## config.mk

```make
export PLATFORM = ihp-sg13g2
export DESIGN_NAME = adc3v_12bit_sar_ctrl
export DESIGN_NICKNAME = d
export VERILOG_FILES = /design/src/rtl/adc3v_12bit_pkg.sv /design/src/rtl/adc3v_sar_timer.sv /design/src/rtl/adc3v_12bit_sar_ctrl.sv
export SDC_FILE = /design/constraint.sdc
export NUM_CORES = 1
export LEC_CHECK = 0
export ABC_AREA = 1
export ABC_CLOCK_PERIOD_IN_PS = 3100
export BUFFER_PORTS_ARGS = -buffer_cell sg13g2_buf_2
export CAP_MARGIN = 20
export CELL_PAD_IN_SITES_DETAIL_PLACEMENT = 1
export CELL_PAD_IN_SITES_GLOBAL_PLACEMENT = 1
export CORE_MARGIN = 20
export CORE_UTILIZATION = 43
export CTS_BUF_LIST = sg13g2_buf_4 sg13g2_buf_8
export CTS_CLUSTER_SIZE = 4
export DETAILED_ROUTE_END_ITERATION = 7
export GPL_TIMING_DRIVEN = 0
export PLACE_DENSITY_LB_ADDON = 0.2
export SLEW_MARGIN = 30
export SYNTH_ARGS = -nofsm -noshare
export SYNTH_HDL_FRONTEND = slang
export SYNTH_SLANG_ARGS = --single-unit
```

## constraint.sdc

```tcl
create_clock -name clk -period 3.1 [get_ports clk]
set_input_delay 0.31 -clock clk [delete_from_list [all_inputs] [get_ports clk]]
set_output_delay 0.31 -clock clk [all_outputs]
set_load 0.02 [all_outputs]
```

## src/rtl/adc3v_12bit_pkg.sv

```systemverilog
// Shared definitions for the 3V 12-bit SAR ADC controller.
//   sar_state_t       : controller FSM states
//   DEF_*             : default resolution and window lengths
//   TMR_W             : window timer width (covers 1..255 sample clocks)
//   idx_width()       : width of the bit-index counter for a given resolution
//   BIT_IDX_W         : bit-index counter width at the default resolution
package adc3v_12bit_pkg;

  typedef enum logic [1:0] {
    ST_IDLE    = 2'd0,
    ST_SAMPLE  = 2'd1,
    ST_CONVERT = 2'd2,
    ST_DONE    = 2'd3
  } sar_state_t;

  localparam int DEF_WIDTH         = 12;
  localparam int DEF_SAMPLE_CYCLES = 4;
  localparam int DEF_SETTLE_CYCLES = 2;

  localparam int TMR_W = 8;

  function automatic int idx_width(input int w);
    return (w > 1) ? $clog2(w) : 1;
  endfunction

  localparam int BIT_IDX_W = idx_width(DEF_WIDTH);

endpackage

```

## src/rtl/adc3v_sar_timer.sv

```systemverilog
// Loadable down-counter with terminal-count flag. Times both the sample
// window and each per-bit settle window of the SAR controller.
// Ports:
//   clk, reset  : clock, asynchronous active-high reset
//   i_load      : load i_load_val this clock (priority over counting)
//   i_load_val  : window length minus one
//   o_tc        : high while the count is zero (last clock of the window)
module adc3v_sar_timer
  import adc3v_12bit_pkg::*;
#(
  parameter int CNT_W = TMR_W
) (
  input  logic             clk,
  input  logic             reset,
  input  logic             i_load,
  input  logic [CNT_W-1:0] i_load_val,
  output logic             o_tc
);

  logic [CNT_W-1:0] r_count;

  always_ff @(posedge clk or posedge reset) begin
    if (reset) begin
      r_count <= '0;
    end else if (i_load) begin
      r_count <= i_load_val;
    end else if (r_count != '0) begin
      r_count <= r_count - 1'b1;
    end
  end

  assign o_tc = (r_count == '0);

endmodule

```

## src/rtl/adc3v_12bit_sar_ctrl.sv

```systemverilog
// Successive-approximation controller for the 3V 12-bit SAR ADC macro.
// Drives the macro's enable, sample-cap reset, hold and DAC code; resolves
// one bit per settle window from the comparator, MSB first, and presents the
// result with a one-cycle valid strobe.
//
// Ports:
//   clk, reset   : clock, asynchronous active-high reset
//   en           : enable; low aborts to IDLE on the next clock
//   start        : conversion request, honoured only in IDLE with en high
//   comp_in      : comparator, 1 = held value > DAC value
//   adc_ena      : registered copy of en
//   adc_reset    : sample-cap reset, high on the first SAMPLE clock
//   adc_hold     : high throughout CONVERT
//   adc_dac_val  : trial code to the DAC
//   data_out     : last completed result
//   data_valid   : one-cycle strobe in DONE
//   busy         : high in any state except IDLE
//   o_dbg_state  : current FSM state
//
// Request/result protocol: start is a level sampled only while IDLE and en is
// high; there is no backpressure. data_valid is a single-cycle strobe that
// coincides with data_out taking its new value; no acknowledge is expected.
//
// Build option: ADC_SAR_CONTINUOUS_EN -- when defined, DONE re-enters SAMPLE
// while en stays high, so one start launches back-to-back conversions.
//
// Every output is a register loaded from the next-state decode, so each
// output lines up with the state it belongs to and none has a
// combinational path from an input.
module adc3v_12bit_sar_ctrl
  import adc3v_12bit_pkg::*;
#(
  parameter int WIDTH         = DEF_WIDTH,
  parameter int SAMPLE_CYCLES = DEF_SAMPLE_CYCLES,
  parameter int SETTLE_CYCLES = DEF_SETTLE_CYCLES
) (
  input  logic             clk,
  input  logic             reset,
  input  logic             en,
  input  logic             start,
  input  logic             comp_in,
  output logic             adc_ena,
  output logic             adc_reset,
  output logic             adc_hold,
  output logic [WIDTH-1:0] adc_dac_val,
  output logic [WIDTH-1:0] data_out,
  output logic             data_valid,
  output logic             busy,
  output logic [1:0]       o_dbg_state
);

  localparam int               IDX_W = idx_width(WIDTH);
  localparam logic [WIDTH-1:0] ONE   = {{(WIDTH-1){1'b0}}, 1'b1};
  localparam logic [WIDTH-1:0] MSB   = ONE << (WIDTH - 1);

  sar_state_t       r_state, w_state_nxt;
  logic [IDX_W-1:0] r_bit, w_bit_nxt;
  logic [WIDTH-1:0] r_dac, w_dac_nxt;
  logic [WIDTH-1:0] r_data, w_data_nxt;
  logic             r_valid, w_valid_nxt;
  logic             r_adc_reset, w_adc_reset_nxt;
  logic             r_hold, r_busy, r_ena;

  logic             w_tmr_load;
  logic [TMR_W-1:0] w_tmr_val;
  logic             w_tmr_tc;

  logic [WIDTH-1:0] w_trial_mask;
  logic [WIDTH-1:0] w_kept;

  adc3v_sar_timer #(.CNT_W(TMR_W)) u_timer (
    .clk        (clk),
    .reset      (reset),
    .i_load     (w_tmr_load),
    .i_load_val (w_tmr_val),
    .o_tc       (w_tmr_tc)
  );

  // The DAC register already carries the trial bit, so the decision only
  // has to clear it when the comparator says the held value is below.
  assign w_trial_mask = ONE << r_bit;
  assign w_kept       = comp_in ? r_dac : (r_dac & ~w_trial_mask);

  always_ff @(posedge clk or posedge reset) begin
    if (reset) begin
      r_state     <= ST_IDLE;
      r_bit       <= '0;
      r_dac       <= '0;
      r_data      <= '0;
      r_valid     <= 1'b0;
      r_adc_reset <= 1'b0;
      r_hold      <= 1'b0;
      r_busy      <= 1'b0;
      r_ena       <= 1'b0;
    end else begin
      r_state     <= w_state_nxt;
      r_bit       <= w_bit_nxt;
      r_dac       <= w_dac_nxt;
      r_data      <= w_data_nxt;
      r_valid     <= w_valid_nxt;
      r_adc_reset <= w_adc_reset_nxt;
      r_hold      <= (w_state_nxt == ST_CONVERT);
      r_busy      <= (w_state_nxt != ST_IDLE);
      r_ena       <= en;
    end
  end

  always_comb begin
    w_state_nxt     = r_state;
    w_bit_nxt       = r_bit;
    w_dac_nxt       = r_dac;
    w_data_nxt      = r_data;
    w_valid_nxt     = 1'b0;
    w_adc_reset_nxt = 1'b0;
    w_tmr_load      = 1'b0;
    w_tmr_val       = '0;

    case (r_state)
      ST_IDLE: begin
        w_dac_nxt = '0;
        if (en && start) begin
          w_state_nxt     = ST_SAMPLE;
          w_adc_reset_nxt = 1'b1;
          w_tmr_load      = 1'b1;
          w_tmr_val       = TMR_W'(SAMPLE_CYCLES - 1);
        end
      end

      ST_SAMPLE: begin
        if (w_tmr_tc) begin
          w_state_nxt = ST_CONVERT;
          w_dac_nxt   = MSB;
          w_bit_nxt   = IDX_W'(WIDTH - 1);
          w_tmr_load  = 1'b1;
          w_tmr_val   = TMR_W'(SETTLE_CYCLES - 1);
        end
      end

      ST_CONVERT: begin
        // Decision is taken on the last clock of each settle window.
        if (w_tmr_tc) begin
          if (r_bit == '0) begin
            w_state_nxt = ST_DONE;
            w_data_nxt  = w_kept;
            w_valid_nxt = 1'b1;
            w_dac_nxt   = '0;
          end else begin
            w_dac_nxt  = w_kept | (ONE << (r_bit - 1'b1));
            w_bit_nxt  = r_bit - 1'b1;
            w_tmr_load = 1'b1;
            w_tmr_val  = TMR_W'(SETTLE_CYCLES - 1);
          end
        end
      end

      ST_DONE: begin
        w_dac_nxt = '0;
`ifdef ADC_SAR_CONTINUOUS_EN
        w_state_nxt     = ST_SAMPLE;
        w_adc_reset_nxt = 1'b1;
        w_tmr_load      = 1'b1;
        w_tmr_val       = TMR_W'(SAMPLE_CYCLES - 1);
`else
        w_state_nxt = ST_IDLE;
`endif
      end

      default: begin
        w_state_nxt = ST_IDLE;
        w_dac_nxt   = '0;
      end
    endcase

    // Disable wins over everything: abort without a result, keep data_out.
    if (!en) begin
      w_state_nxt     = ST_IDLE;
      w_bit_nxt       = r_bit;
      w_dac_nxt       = '0;
      w_data_nxt      = r_data;
      w_valid_nxt     = 1'b0;
      w_adc_reset_nxt = 1'b0;
      w_tmr_load      = 1'b0;
    end
  end

  assign adc_ena     = r_ena;
  assign adc_reset   = r_adc_reset;
  assign adc_hold    = r_hold;
  assign adc_dac_val = r_dac;
  assign data_out    = r_data;
  assign data_valid  = r_valid;
  assign busy        = r_busy;
  assign o_dbg_state = r_state;

endmodule

```

# After elaboration in Yosys (flattened, before gate mapping)
# Index checks and enable logic that the tools add are counted.
# word_totals
ff_bits	43
inputBits	5
out_inout_bits	31
elab_cells	73
# classes
add_sub_neg	2
eq_ne	9
shifts	2
n_mux	35
n_bitwise	3
reduce_logical	12
# op_table
operator	n
$mux W12	5
$pmux W12 S3	1
$shl A1 B4 Y12 const A	2
$mux W8	2
$mux W1	14
$and A12 B12 Y12	1
$mux W2	6
$mux W4	3
$not A12 Y12	1
$or A12 B12 Y12	1
$logic_not A8 Y1	1
$pmux W2 S4	1
$pmux W4 S2	1
$reduce_bool A8 Y1	1
$sub A8 B1 Y8 const B	1
$eq A2 B2 Y1 const B	3
$ne A3 B2 Y1 const B	2
$pmux W2 S3	1
$reduce_bool A2 Y1	3
$reduce_and A5 Y1	1
$logic_not A4 Y1	1
$ne A2 B1 Y1 const B	2
$reduce_and A4 Y1	1
$sub A4 B1 Y4 const B	1
7 further kinds	7

# Logic depth before layout (Yosys ltp)
# Gate-level depths: netlist of run 1.
# depth
word_depth	9
depth_mapped	11
depth_no_buf	10

# Hierarchy
# From an unflattened synthesis of run 1, not the netlist that was laid out.
# unflattened
cells_unflattened	270
hier_area_um2	4011.6
# modules_own_cells
mod	instances	cells_each	area_each_um2	seq_area_each_um2
adc3v_12bit_sar_ctrl	1	207	3182.5	1714.6
adc3v_sar_timer	1	63	829.2	391.9

# Worst setup path before layout of run 1
# No wires, ideal clock.
# synth_path
path_type	register to register
start	register r_state[1] (netlist: o_dbg_state[1])
end	register u_timer.r_count[0]
setup_time_ns	0.128
t_arrival_ns	0.946
required_ns	2.972
path_slack_ns	2.026
stages_incl_launch_ff	12
path_buffers	1
synth_period_minus_slack_ns	1.074
cell_sequence	dfrbpq_1 inv_2 nor2_1 nand2_1 inv_1 nand2_1 nand2_1 nand3_1 buf_2 nand2_2 inv_1 o21ai_1
# synth_between
elab_chain_len	4
elab_cells_between_ends	8
classes_between	eq/ne: 2; mux: 4; reduce/logical: 2
# synth_rtl
item	line_no	rtl
start: declaration	adc3v_12bit_sar_ctrl.sv:56	sar_state_t r_state, w_state_nxt;
start signal: assignment	adc3v_12bit_sar_ctrl.sv:96	r_state <= w_state_nxt;
$eq A2 B2 Y1, or another cell as far along	adc3v_12bit_sar_ctrl.sv:118	case (r_state)
$pmux W1 S3	adc3v_12bit_sar_ctrl.sv:118	
$mux W1	adc3v_12bit_sar_ctrl.sv:175	if (!en) begin
$mux W8 / $reduce_bool A2 Y1 (equally long branches)	-	
end signal: assignment	adc3v_sar_timer.sv:26	r_count <= i_load_val;
end signal: assignment	adc3v_sar_timer.sv:28	r_count <= r_count - 1'b1;
end: declaration	adc3v_sar_timer.sv:20	logic [CNT_W-1:0] r_count;
# Several ways; a longest one is shown, not always the timed one.
# A chain may end at the register's enable or synchronous reset.

# Worst setup path in the final report of run 1
# layout_path
start	register r_bit[3]
end	register r_data[8] (netlist: data_out[8])
# layout_between
elab_chain_len	4
elab_cells_between_ends	6
classes_between	shift: 1; mux: 1; bitwise: 2; reduce/logical: 2
# layout_rtl
item	line_no	rtl
start: declaration	adc3v_12bit_sar_ctrl.sv:57	logic [IDX_W-1:0] r_bit, w_bit_nxt;
start signal: assignment	adc3v_12bit_sar_ctrl.sv:97	r_bit <= w_bit_nxt;
$shl A1 B4 Y12	adc3v_12bit_sar_ctrl.sv:81	assign w_trial_mask = ONE << r_bit;
$not A12 Y12	adc3v_12bit_sar_ctrl.sv:82	assign w_kept = comp_in ? r_dac : (r_dac & ~w_trial_mask);
$and A12 B12 Y12	adc3v_12bit_sar_ctrl.sv:82	
$mux W12	adc3v_12bit_sar_ctrl.sv:82	
end signal: assignment	adc3v_12bit_sar_ctrl.sv:99	r_data <= w_data_nxt;
end: declaration	adc3v_12bit_sar_ctrl.sv:59	logic [WIDTH-1:0] r_data, w_data_nxt;
# Several ways; a longest one is shown, not always the timed one.

==> results list, run 1 <==
- The flow ran to the end, and the final reports show no timing, DRC or antenna violations.
- Leading cell types in the layout, fill and taps excluded: 49 x nand2_1, 43 x dfrbpq_1, 35 x buf_2
- Number of placed I/O pins: 36
- Dividing the detail-routed wire length by the instance count gives 26.4 um.
* Via Count: 1828
- Synthesis inferred 43 register bits.
- Routed via count divided by cell count: 5.97
- After detailed routing, the Metal3 layer carries 3670 um of wire.
* TNS Setup: 0 ns
- Buffers on Ports: 34
- Share of Yosys cell area claimed by the top area cell type: 0.548
- Origin of the worst setup path: r_bit[3]
- The number of global-route vias before repair was 1990.
* Count of inserted antenna diode cells: 0
* Share of synthesized area occupied by flip-flops and latches: 0.548
- Of all cell types, the one taking the most synthesized area is dfrbpq_1.
- Data arrives at the worst endpoint at 1.76 ns.
- In the synthesized netlist, the number of instances is 243.
- Final Max Slew Viols: 0
- Dpl hpwl: 6340 um
* Number of clock buffers inserted by TritonCTS: 9
* Static Leakage: 248 nW
- Metal4 routing resource usage after global routing: 0.000264
* Row cnt: 24
* Residual DRC count: 0
* Worst slack, placed: 1.44 ns
- R2R depth: 11
* Share of the clock period used by the worst path: 0.537
- On the final layout, the worst clock skew is 0.00411 ns.
* Most frequent standard cell in the layout excluding fill and tap cells: nand2_1
* Synth warnings: 1
- Antenna violations before repair: 0
- Counting I/O delays and the setup requirement, the final critical path takes 1.66 ns.
- Startpoint Class: flip-flop
* Syn_nets: 248
- The clock reaches the later pin of the worst-skew pair after 0.23 ns.
- Number of maximum-capacitance constraint violations: 0
- Reg-to-reg setup timing slack: 1.44 ns
- Initial detailed-routing violation count: 65
* Largest cells by area after synthesis: dfrbpq_1 55%, nand2_1 9.2%, o21ai_1 7.8%
- Max-Slew Margin vs Limit: 0.854
- Multi-input combinational cell area: 1430 um^2
- Summing all flip-flop and latch instances after layout gives 2110 um^2.
- Layout filler cell count: 601
* Total clock sinks: 43
- Total wire length after detailed routing: 8090 um
* Critical path start-end classification: reg -> reg
- Entering global routing, the biggest net connects 9 pins.
- The number of max-fanout violations in the final report was 0.
* Final worst slack: 1.44 ns
* Metal3 Usage GRT: 0.102
* Worst r2r dst: data_out[8]
- Worst Max-Slew Pin Slew: 0.367 ns
* Chip Width: 135 um
* Required time of the worst setup path: 3.20 ns
* Post-route ant nets: 0
- The detailed router put a total of 4330 um of wire on Metal2.
* Htree depth: 3
- Across the VDD grid, the largest voltage drop is 2.83 mV.
- Number of distinct library cells after synthesis: 24
- The initial utilization of the core area, before any placement, comes to 0.451.
* GRT overflow: 0
- The path class of the tightest hold or removal check is in -> reg.
* Die Height: 135 um
- Once layout is complete, the utilization of the core stands at 0.518.
- Number of well taps: 0
- Derived from the worst setup path, the maximum achievable clock frequency is 0.601 GHz.
* Metal4 Wirelength: 63 um
- Fin nets: 308
* Summed instance area of the synthesized netlist: 3850 um^2
- Post-CTS setup-driven buffer insertion count: 0
- Each instance of the synthesized netlist takes up on average 15.8 um^2.
* Wire length of the first global-routing pass: 12700 um
* Unrepaired setup endpoints after global routing: no
- Setup crit end: data_out[8]
- Maximum count of clock buffers along a single path: 2
* Overall global routing resource usage: 0.0645
* Origin of the critical flop-to-flop path: r_bit[3]
* Global routing usage on Metal2: 0.162
* Area of the die: 18100 um^2
- Peak-usage layer in the global routing report: Metal2
- Relative to the synthesized area, the layout overhead comes to 15.0%.
- The final-report hold violation count is 0.
* First-pass detailed-route iteration total: 4
- Crit end category: flip-flop
- Cells resized by post-CTS repair: 0
* Power Density: 319 nW/um^2
* Clock transition at the register clock pins on the worst setup and hold paths after CTS: 0.04 ns
- Highest fanout seen on the critical path: 8
- Setup violations remaining at the end of the flow were counted as 0.
- In this run the standard cell core region covers 8530 um^2.
- Final Wtd Congestion: 0.487
- Clock root cell: buf_4
* Fraction of layout cells with a size suffix above 1: 0.225
- CTS tree: done
* # hold bufs at CTS: 0
-- synthesized netlist by cell type --
cell,instances
nand3_1,24
xor2_1,1
nand2_1,49
nand2_2,12
inv_4,1
nor2_1,7
a21o_1,1
nor3_2,2
nor2_2,2
o21ai_1,33
buf_4,3
buf_8,3
nor2b_2,1
a22oi_1,1
buf_2,1
inv_2,1
dfrbpq_1,43
inv_1,28
a21oi_1,14
nor3_1,7
xnor2_1,3
nand4_1,1
buf_1,2
nor2b_1,3
-- stage by stage --
step / cell area (um^2) / total power [mW] / instances / hold WS (ns)
2_1_floorplan: 3850 / 1.10 / 243 / 0.279
3_3_place_gp: 4150 / 1.16 / 277 / 0.279
3_5_place_dp: 4260 / 1.18 / 292 / 0.282
4_1_cts: 4420 / 1.42 / 306 / 0.178
5_1_grt: 4420 / 1.47 / 306 / 0.165
6_report: 4420 / 1.41 / 306 / 0.187
-- where the power goes --
part	switching, mW	total [mW]	internal [mW]
sequential	0.0412	0.890	0.849
combinational	0.181	0.282	0.100
clock	0.126	0.237	0.111
total	0.348	1.41	1.06
-- state kept, by name, indices dropped and copies added, names as in the netlist --
| signal | flops |
|---|---|
| adc_dac_val | 12 |
| data_out | 12 |
| u_timer.r_count | 8 |
| r_bit | 4 |
| o_dbg_state | 2 |
| adc_ena | 1 |
| adc_hold | 1 |
| adc_reset | 1 |
| busy | 1 |
| data_valid | 1 |
-- critical path, stage by stage, from the launching register on --
cell      delay, ns
dfrbpq_1       0.17
buf_4          0.07
buf_1          0.16
inv_4          0.07
nand3_1        0.16
nor2_1         0.10
nand3_1        0.12
buf_4          0.11
buf_1          0.17
buf_8          0.12
buf_1          0.15
o21ai_1        0.13
-- final cells by class --
type / count / share of cell area
Sequential cell: 43 / 0.476
Multi-Input combinational cell: 161 / 0.324
Inverter: 30 / 0.0386
Clock inverter: 5 / 0.00616
Buffer: 9 / 0.0312
Timing Repair Buffer: 49 / 0.0944
Clock buffer: 9 / 0.0295
-- logic make-up after synthesis --
| kind of cell | after synthesis | synth area share |
|---|---|---|
| flip-flops | 43 | 0.548 |
| AND/OR/NAND/NOR | 108 | 0.240 |
| AO/OA/AOI/OAI | 49 | 0.117 |
| buffers and inverters | 39 | 0.0802 |
| XOR/XNOR | 4 | 0.0151 |
-- metal layers --
layer,up-vias,part of all wire
Metal5,-,0.0031
Metal4,2,0.0078
Metal3,18,0.45
Metal2,858,0.54
Metal1,950,-
-- worst min-delay path by stage --
stage	from	depth (start not counted)	to
detailed placement	data_out[11]	2	data_out[11]
global placement	data_out[0]	2	data_out[0]
global route	en	1	adc_ena
finish	en	1	adc_ena
CTS	en	1	adc_ena
floorplan	u_timer.r_count[4]	2	u_timer.r_count[4]
Power figures use the tool's default switching activity.
==> run 2: changes to the inputs <==
--- a/config.mk
+++ b/config.mk
@@ -6,7 +6,7 @@
 export NUM_CORES = 1
 export LEC_CHECK = 0
 export ABC_AREA = 1
-export ABC_CLOCK_PERIOD_IN_PS = 3100
+export ABC_CLOCK_PERIOD_IN_PS = 1700
 export BUFFER_PORTS_ARGS = -buffer_cell sg13g2_buf_2
 export CAP_MARGIN = 20
 export CELL_PAD_IN_SITES_DETAIL_PLACEMENT = 1
==> constraint.sdc (replaced) <==
create_clock -name clk -period 1.7 [get_ports clk]
set_input_delay 0.17 -clock clk [delete_from_list [all_inputs] [get_ports clk]]
set_output_delay 0.17 -clock clk [all_outputs]
set_load 0.02 [all_outputs]
==> results list, run 2 (synthesized netlist as in run 1, its figures left out) <==
- The flow ran to the end, and the final reports show no timing, DRC or antenna violations.
- In this run the tightest slew margin relative to its limit is 0.850.
- Total clock sinks: 43
- Row cnt: 24
* Post-route ant nets: 0
* Number of maximum-capacitance constraint violations: 0
- Antenna violations before repair: 0
- Final core utilization: 0.520
- R2R depth: 11
- CTS tree: done
* Final count of hold timing violations: 0
- Via count of the first global-routing pass: 1990
- Critical path start-end classification: reg -> reg
- Average wire per cell in the routed design: 26.3 um
- Post-placement cell area: 4260 um^2
- Clock root cell: buf_4
- First-pass detailed-route iteration total: 4
- Share of the clock period used by the worst path: 0.919
- In this run the power density over the cells is 580 nW/um^2.
- Post-route insts no fill: 308
- Htree depth: 3
* Synth-to-Final Area Change: 15.4%
* Achievable frequency: 0.640 GHz
- Sw Ratio: 0.246
- Number of placed I/O pins: 36
- Leaving out fill and tap cells, the most frequent cells in the layout are 49 x nand2_1, 43 x dfrbpq_1, 36 x buf_2.
- At the worst endpoint, the required time is 1.79 ns.
* Reg-to-reg setup timing slack: 0.14 ns
- Residual DRC count: 0
* Area of the die: 18100 um^2
- Across every metal layer, demand over resource in global routing totals 0.0645.
- Worst Clk Skew: 0.00415 ns
* Placeable core area: 8530 um^2
* Crit end category: flip-flop
- Highest fanout seen on the critical path: 8
* Final Wtd Congestion: 0.487
* Number of clock buffers inserted by TritonCTS: 9
- GRT overflow: 0
- In this run the worst setup path begins at r_bit[3].
* Worst r2r dst: data_out[8]
* Fraction of layout cells with a size suffix above 1: 0.227
* Int Pwr: 1.94 mW
- Final period demand of the worst path: 1.56 ns
- Latest clock arrival within the worst-skew pair: 0.23 ns
* Cell-by-cell trace of the critical path: buf_4, buf_1, inv_4, nand3_1, nor2_1, nand3_1, buf_4, buf_2, buf_8, buf_1, o21ai_1
* Final Max Slew Viols: 0
* Origin of the critical flop-to-flop path: r_bit[3]
- Worst hold path cell count: 1
* Die Height: 135 um
- After layout, the design draws a total of 2.57 mW.
- Via Count: 1845
- The share of total power dissipated in sequential elements is 0.630.
- # hold bufs at CTS: 0
- The filler cells instantiated in the layout total 602.
- Path category of the worst min-delay check: in -> reg
- Data on the critical path arrives at its endpoint at 1.66 ns.
* Critical-path top delay cell: dfrbpq_1
- 0 antenna diodes ended up in the layout.
- The share of total power dissipated in combinational logic is 0.202.
* Total wire length after detailed routing: 8090 um
* Final worst slack: 0.138 ns
- Setup violations remaining at the end of the flow were counted as 0.
* Chip Width: 135 um
- In the routed layout, each cell is associated on average with a via count of 5.99.
- Entering global routing, the biggest net connects 9 pins.
* Final design area excluding fillers: 4440 um^2
* Worst slack, placed: 0.0383 ns
- Fin nets: 310
* Startpoint Class: flip-flop
* Buffers on Ports: 34
- For this configuration, the core starts out at a cell density of 0.451.
* Largest voltage drop on the vdd net: 6.34 mV
- Clock-pin slew was measured on the worst setup and hold paths at 0.04 ns.
* Most frequent standard cell in the layout excluding fill and tap cells: nand2_1
- Worst Max-Slew Pin Slew: 0.376 ns
- Hold timing on the final database bottoms out at a slack of 0.0517 ns.
* Number of well taps: 0
* TNS Setup: 0 ns
- Unrepaired setup endpoints after global routing: no
- After the first detailed-routing iteration, the DRC count stood at 81.
- In this run the worst setup path terminates at data_out[8].
* Switching power total: 634 uW
* Worst hold start: en
- Static Leakage: 247 nW
- The largest single stage delay on the critical path is 0.17 ns.
- Fraction of power consumed by the clock network: 0.167
* Dpl hpwl: 6340 um
* Maximum count of clock buffers along a single path: 2
- Pins over their fanout limit: 0
* Placed Instances: 292
* Wire length of the first global-routing pass: 12700 um
run 2: changes by cell type in the layout (fill, tap and decap cells not counted):
| cell | before | now |
|---|---|---|
| buf_1 | 17 | 18 |
| buf_2 | 35 | 36 |
run 2: metal layers:
layer | global-route usage | wire length [um] | vias up
Metal1 | - | - | 954
Metal2 | 0.162 | 4300 | 857
Metal3 | 0.102 | 3600 | 29
Metal4 | 0.000264 | 109 | 5
Metal5 | 0.000604 | 75 | -
run 2: power groups by stage:
stage | Combinational, mW | Sequential (mW) | Clock [mW]
global placement | 0.476 | 1.64 | 0
finish | 0.521 | 1.62 | 0.431
detailed placement | 0.514 | 1.64 | 0
floorplan | 0.363 | 1.64 | 0
CTS | 0.517 | 1.62 | 0.445
global route | 0.574 | 1.63 | 0.482
run 2: critical path: cells and delay by family (launching register included):
family	cells	cell delay, ns
buffers and inverters	7	0.79
AOI/OAI and AO/OA	1	0.13
DFF	1	0.17
and+or+nand+nor	3	0.35
run 2: worst min-delay path by stage:
stage                              end  slack, ns
after global routing           adc_ena       0.03
after CTS                      adc_ena       0.04
after detailed placement  data_out[11]       0.28
final                          adc_ena       0.05
after floorplan                adc_ena       0.20
after global placement     data_out[0]       0.28
run 2: cell type report:
type | count | area (um^2) | share of cell area
Inverter | 30 | 171 | 0.0384
Timing Repair Buffer | 51 | 434 | 0.0977
Buffer | 9 | 138 | 0.0311
Clock buffer | 9 | 131 | 0.0294
Multi-Input combinational cell | 161 | 1430 | 0.323
Clock inverter | 5 | 27.2 | 0.00613
Sequential cell | 43 | 2110 | 0.475
run 2: timing repair:
item,CTS,global route
hold endpoints to repair,0,0
gates resized for setup,0,1
setup endpoints to repair,0,11
setup buffers,0,2
==> run 3: changes to the inputs <==
--- a/config.mk
+++ b/config.mk
@@ -14,10 +14,9 @@
 export CORE_MARGIN = 20
 export CORE_UTILIZATION = 43
 export CTS_BUF_LIST = sg13g2_buf_4 sg13g2_buf_8
-export CTS_CLUSTER_SIZE = 4
 export DETAILED_ROUTE_END_ITERATION = 7
 export GPL_TIMING_DRIVEN = 0
-export PLACE_DENSITY_LB_ADDON = 0.2
+export PLACE_DENSITY = 0.88
 export SLEW_MARGIN = 30
 export SYNTH_ARGS = -nofsm -noshare
 export SYNTH_HDL_FRONTEND = slang
==> results list, run 3 (synthesized netlist as in run 1, its figures left out) <==
* Antenna violations before repair: 0
- Startpoint Class: flip-flop
* Critical path start-end classification: reg -> reg
* Dpl hpwl: 6350 um
- On the final layout, the worst clock skew is 0.00518 ns.
- Number of placed I/O pins: 36
* Max-Slew Margin vs Limit: 0.872
- Data on the critical path arrives at its endpoint at 1.71 ns.
* Leading cell types in the layout, fill and taps excluded: 49 x nand2_1, 43 x dfrbpq_1, 36 x buf_2
- Wire length of the first global-routing pass: 12800 um
* CTS tree: done
- Achievable frequency: 0.618 GHz
- The initial utilization of the core area, before any placement, comes to 0.451.
- Routed via count divided by cell count: 6.11
* Crit end category: flip-flop
- Overall global routing resource usage: 0.0642
- In this run the worst hold path is classified as in -> reg.
* Average wire per cell in the routed design: 26.7 um
- Maximum number of pins on one net before global-route repair: 9
* Buffers on Ports: 34
* Row cnt: 24
* # hold bufs at CTS: 0
- GRT overflow: 0
- Total clock sinks: 43
* Number of maximum-capacitance constraint violations: 0
- At the later pin of the worst-skew pair, clock insertion delay measures 0.23 ns.
- The number of max-fanout violations in the final report came to 0.
- For this run, the post-layout net count is 310.
- Most frequent standard cell in the layout excluding fill and tap cells: nand2_1
- Cell-by-cell trace of the critical path: buf_4, buf_1, inv_4, nand3_1, nor2_1, nand3_1, buf_4, buf_2, buf_8, buf_1, o21ai_1
* Worst Max-Slew Pin Slew: 0.320 ns
* Via Count: 1881
- The longest clock path from root to sink contains 2 buffers.
- Static Leakage: 245 nW
- Share of the clock period used by the worst path: 0.952
* Final count of hold timing violations: 0
- In this design, the stage delay of the slowest critical-path cell is 0.19 ns.
- Run status: complete, no violations
- In the routed design, unresolved DRC markers number 0.
- Via count of the first global-routing pass: 1989
- Fraction of layout cells with a size suffix above 1: 0.227
- Setup violations remaining at the end of the flow were counted as 0.
* Critical-path top delay cell: nand3_1
* Power Density: 587 nW/um^2
- Area of the die: 18100 um^2
- Layout filler cell count: 600
* Clock root cell: buf_4
* Largest voltage drop on the vdd net: 4.79 mV
- The first TritonRoute pass finished after 4 iterations.
- The first routing iteration left 128 violations.
- Required time of the worst setup path: 1.79 ns
* Overall Power: 2.60 mW
* Htree depth: 3
- At the end of the flow the core is filled with cells to 0.520.
- Final Max Slew Viols: 0
- Final period demand of the worst path: 1.62 ns
- Number of well taps: 0
- Summed over all layers, the routed wires come to 8220 um.
- Post-route ant nets: 0
* Chip Width: 135 um
* Count of inserted antenna diode cells: 0
- Final Wtd Congestion: 0.479
- Worst hold margin: 0.0473 ns
* Die Height: 135 um
- Number of clock buffers inserted by TritonCTS: 9
* Placeable core area: 8530 um^2
- TNS Setup: 0 ns
- Highest fanout seen on the critical path: 8
* Synth-to-Final Area Change: 15.4%
* Clock transition at the register clock pins on the worst setup and hold paths after CTS: 0.05 ns
==> run 3: cell counts in the layout (fill, tap and decap cells not counted) <==
Identical to the previous run, type by type.
==> run 3: metrics by stage <==
step	std cells	worst slack [ns]	area [um^2]
floorplan	243	0.572	3850
global route	308	-0.00192	4440
CTS	306	0.0436	4420
detailed placement	292	0.0833	4260
global placement	277	0.204	4150
finish	308	0.0810	4440
==> run 3: cell type report <==
cell class | instances | area [um^2] | area share
flip-flops and latches | 43 | 2110 | 0.475
multi-input cells | 161 | 1430 | 0.323
repair buffers | 51 | 434 | 0.0977
inverters | 30 | 171 | 0.0384
plain buffers | 9 | 138 | 0.0311
clock buffers | 9 | 131 | 0.0294
clock inverters | 5 | 27.2 | 0.00613
==> run 3: worst max-delay path, delay by kind of cell (launching register included) <==
family | cells | cell delay (ns)
buffers and inverters | 7 | 0.78
and+or+nand+nor | 3 | 0.39
DFF | 1 | 0.18
AOI/OAI and AO/OA | 1 | 0.12
==> run 3: where the power goes <==
| part | total, mW | switching (mW) | internal (mW) |
|---|---|---|---|
| registers | 1.62 | 0.0753 | 1.55 |
| clock network | 0.439 | 0.235 | 0.203 |
| logic | 0.542 | 0.354 | 0.188 |
==> run 3: final timing paths <==
kind                              start               to  cells past startpoint  slack, ns
max                            r_bit[3]      data_out[2]                     11       0.08
min                                  en          adc_ena                      1       0.05
max reg2reg                    r_bit[3]      data_out[2]                     11       0.08
min reg2reg                data_out[10]     data_out[10]                      2       0.29
max in group asynchronous         reset      data_out[8]                      4       0.99
min in group asynchronous         reset  adc_dac_val[11]                      3       0.33
==> run 3: what timing repair did <==
| action | in CTS | in global routing |
|---|---|---|
| setup buffers | 0 | 2 |
| setup endpoints to repair | 0 | 11 |
| resized for setup | 0 | 1 |
==> run 3: layer usage <==
| metal | track usage | vias up | routed length, um |
|---|---|---|---|
| Metal1 | - | 955 | - |
| Metal2 | 0.167 | 889 | 4540 |
| Metal3 | 0.0986 | 37 | 3390 |
| Metal4 | 0.000264 | 0 | 287 |
| Metal5 | 0 | - | 0 |
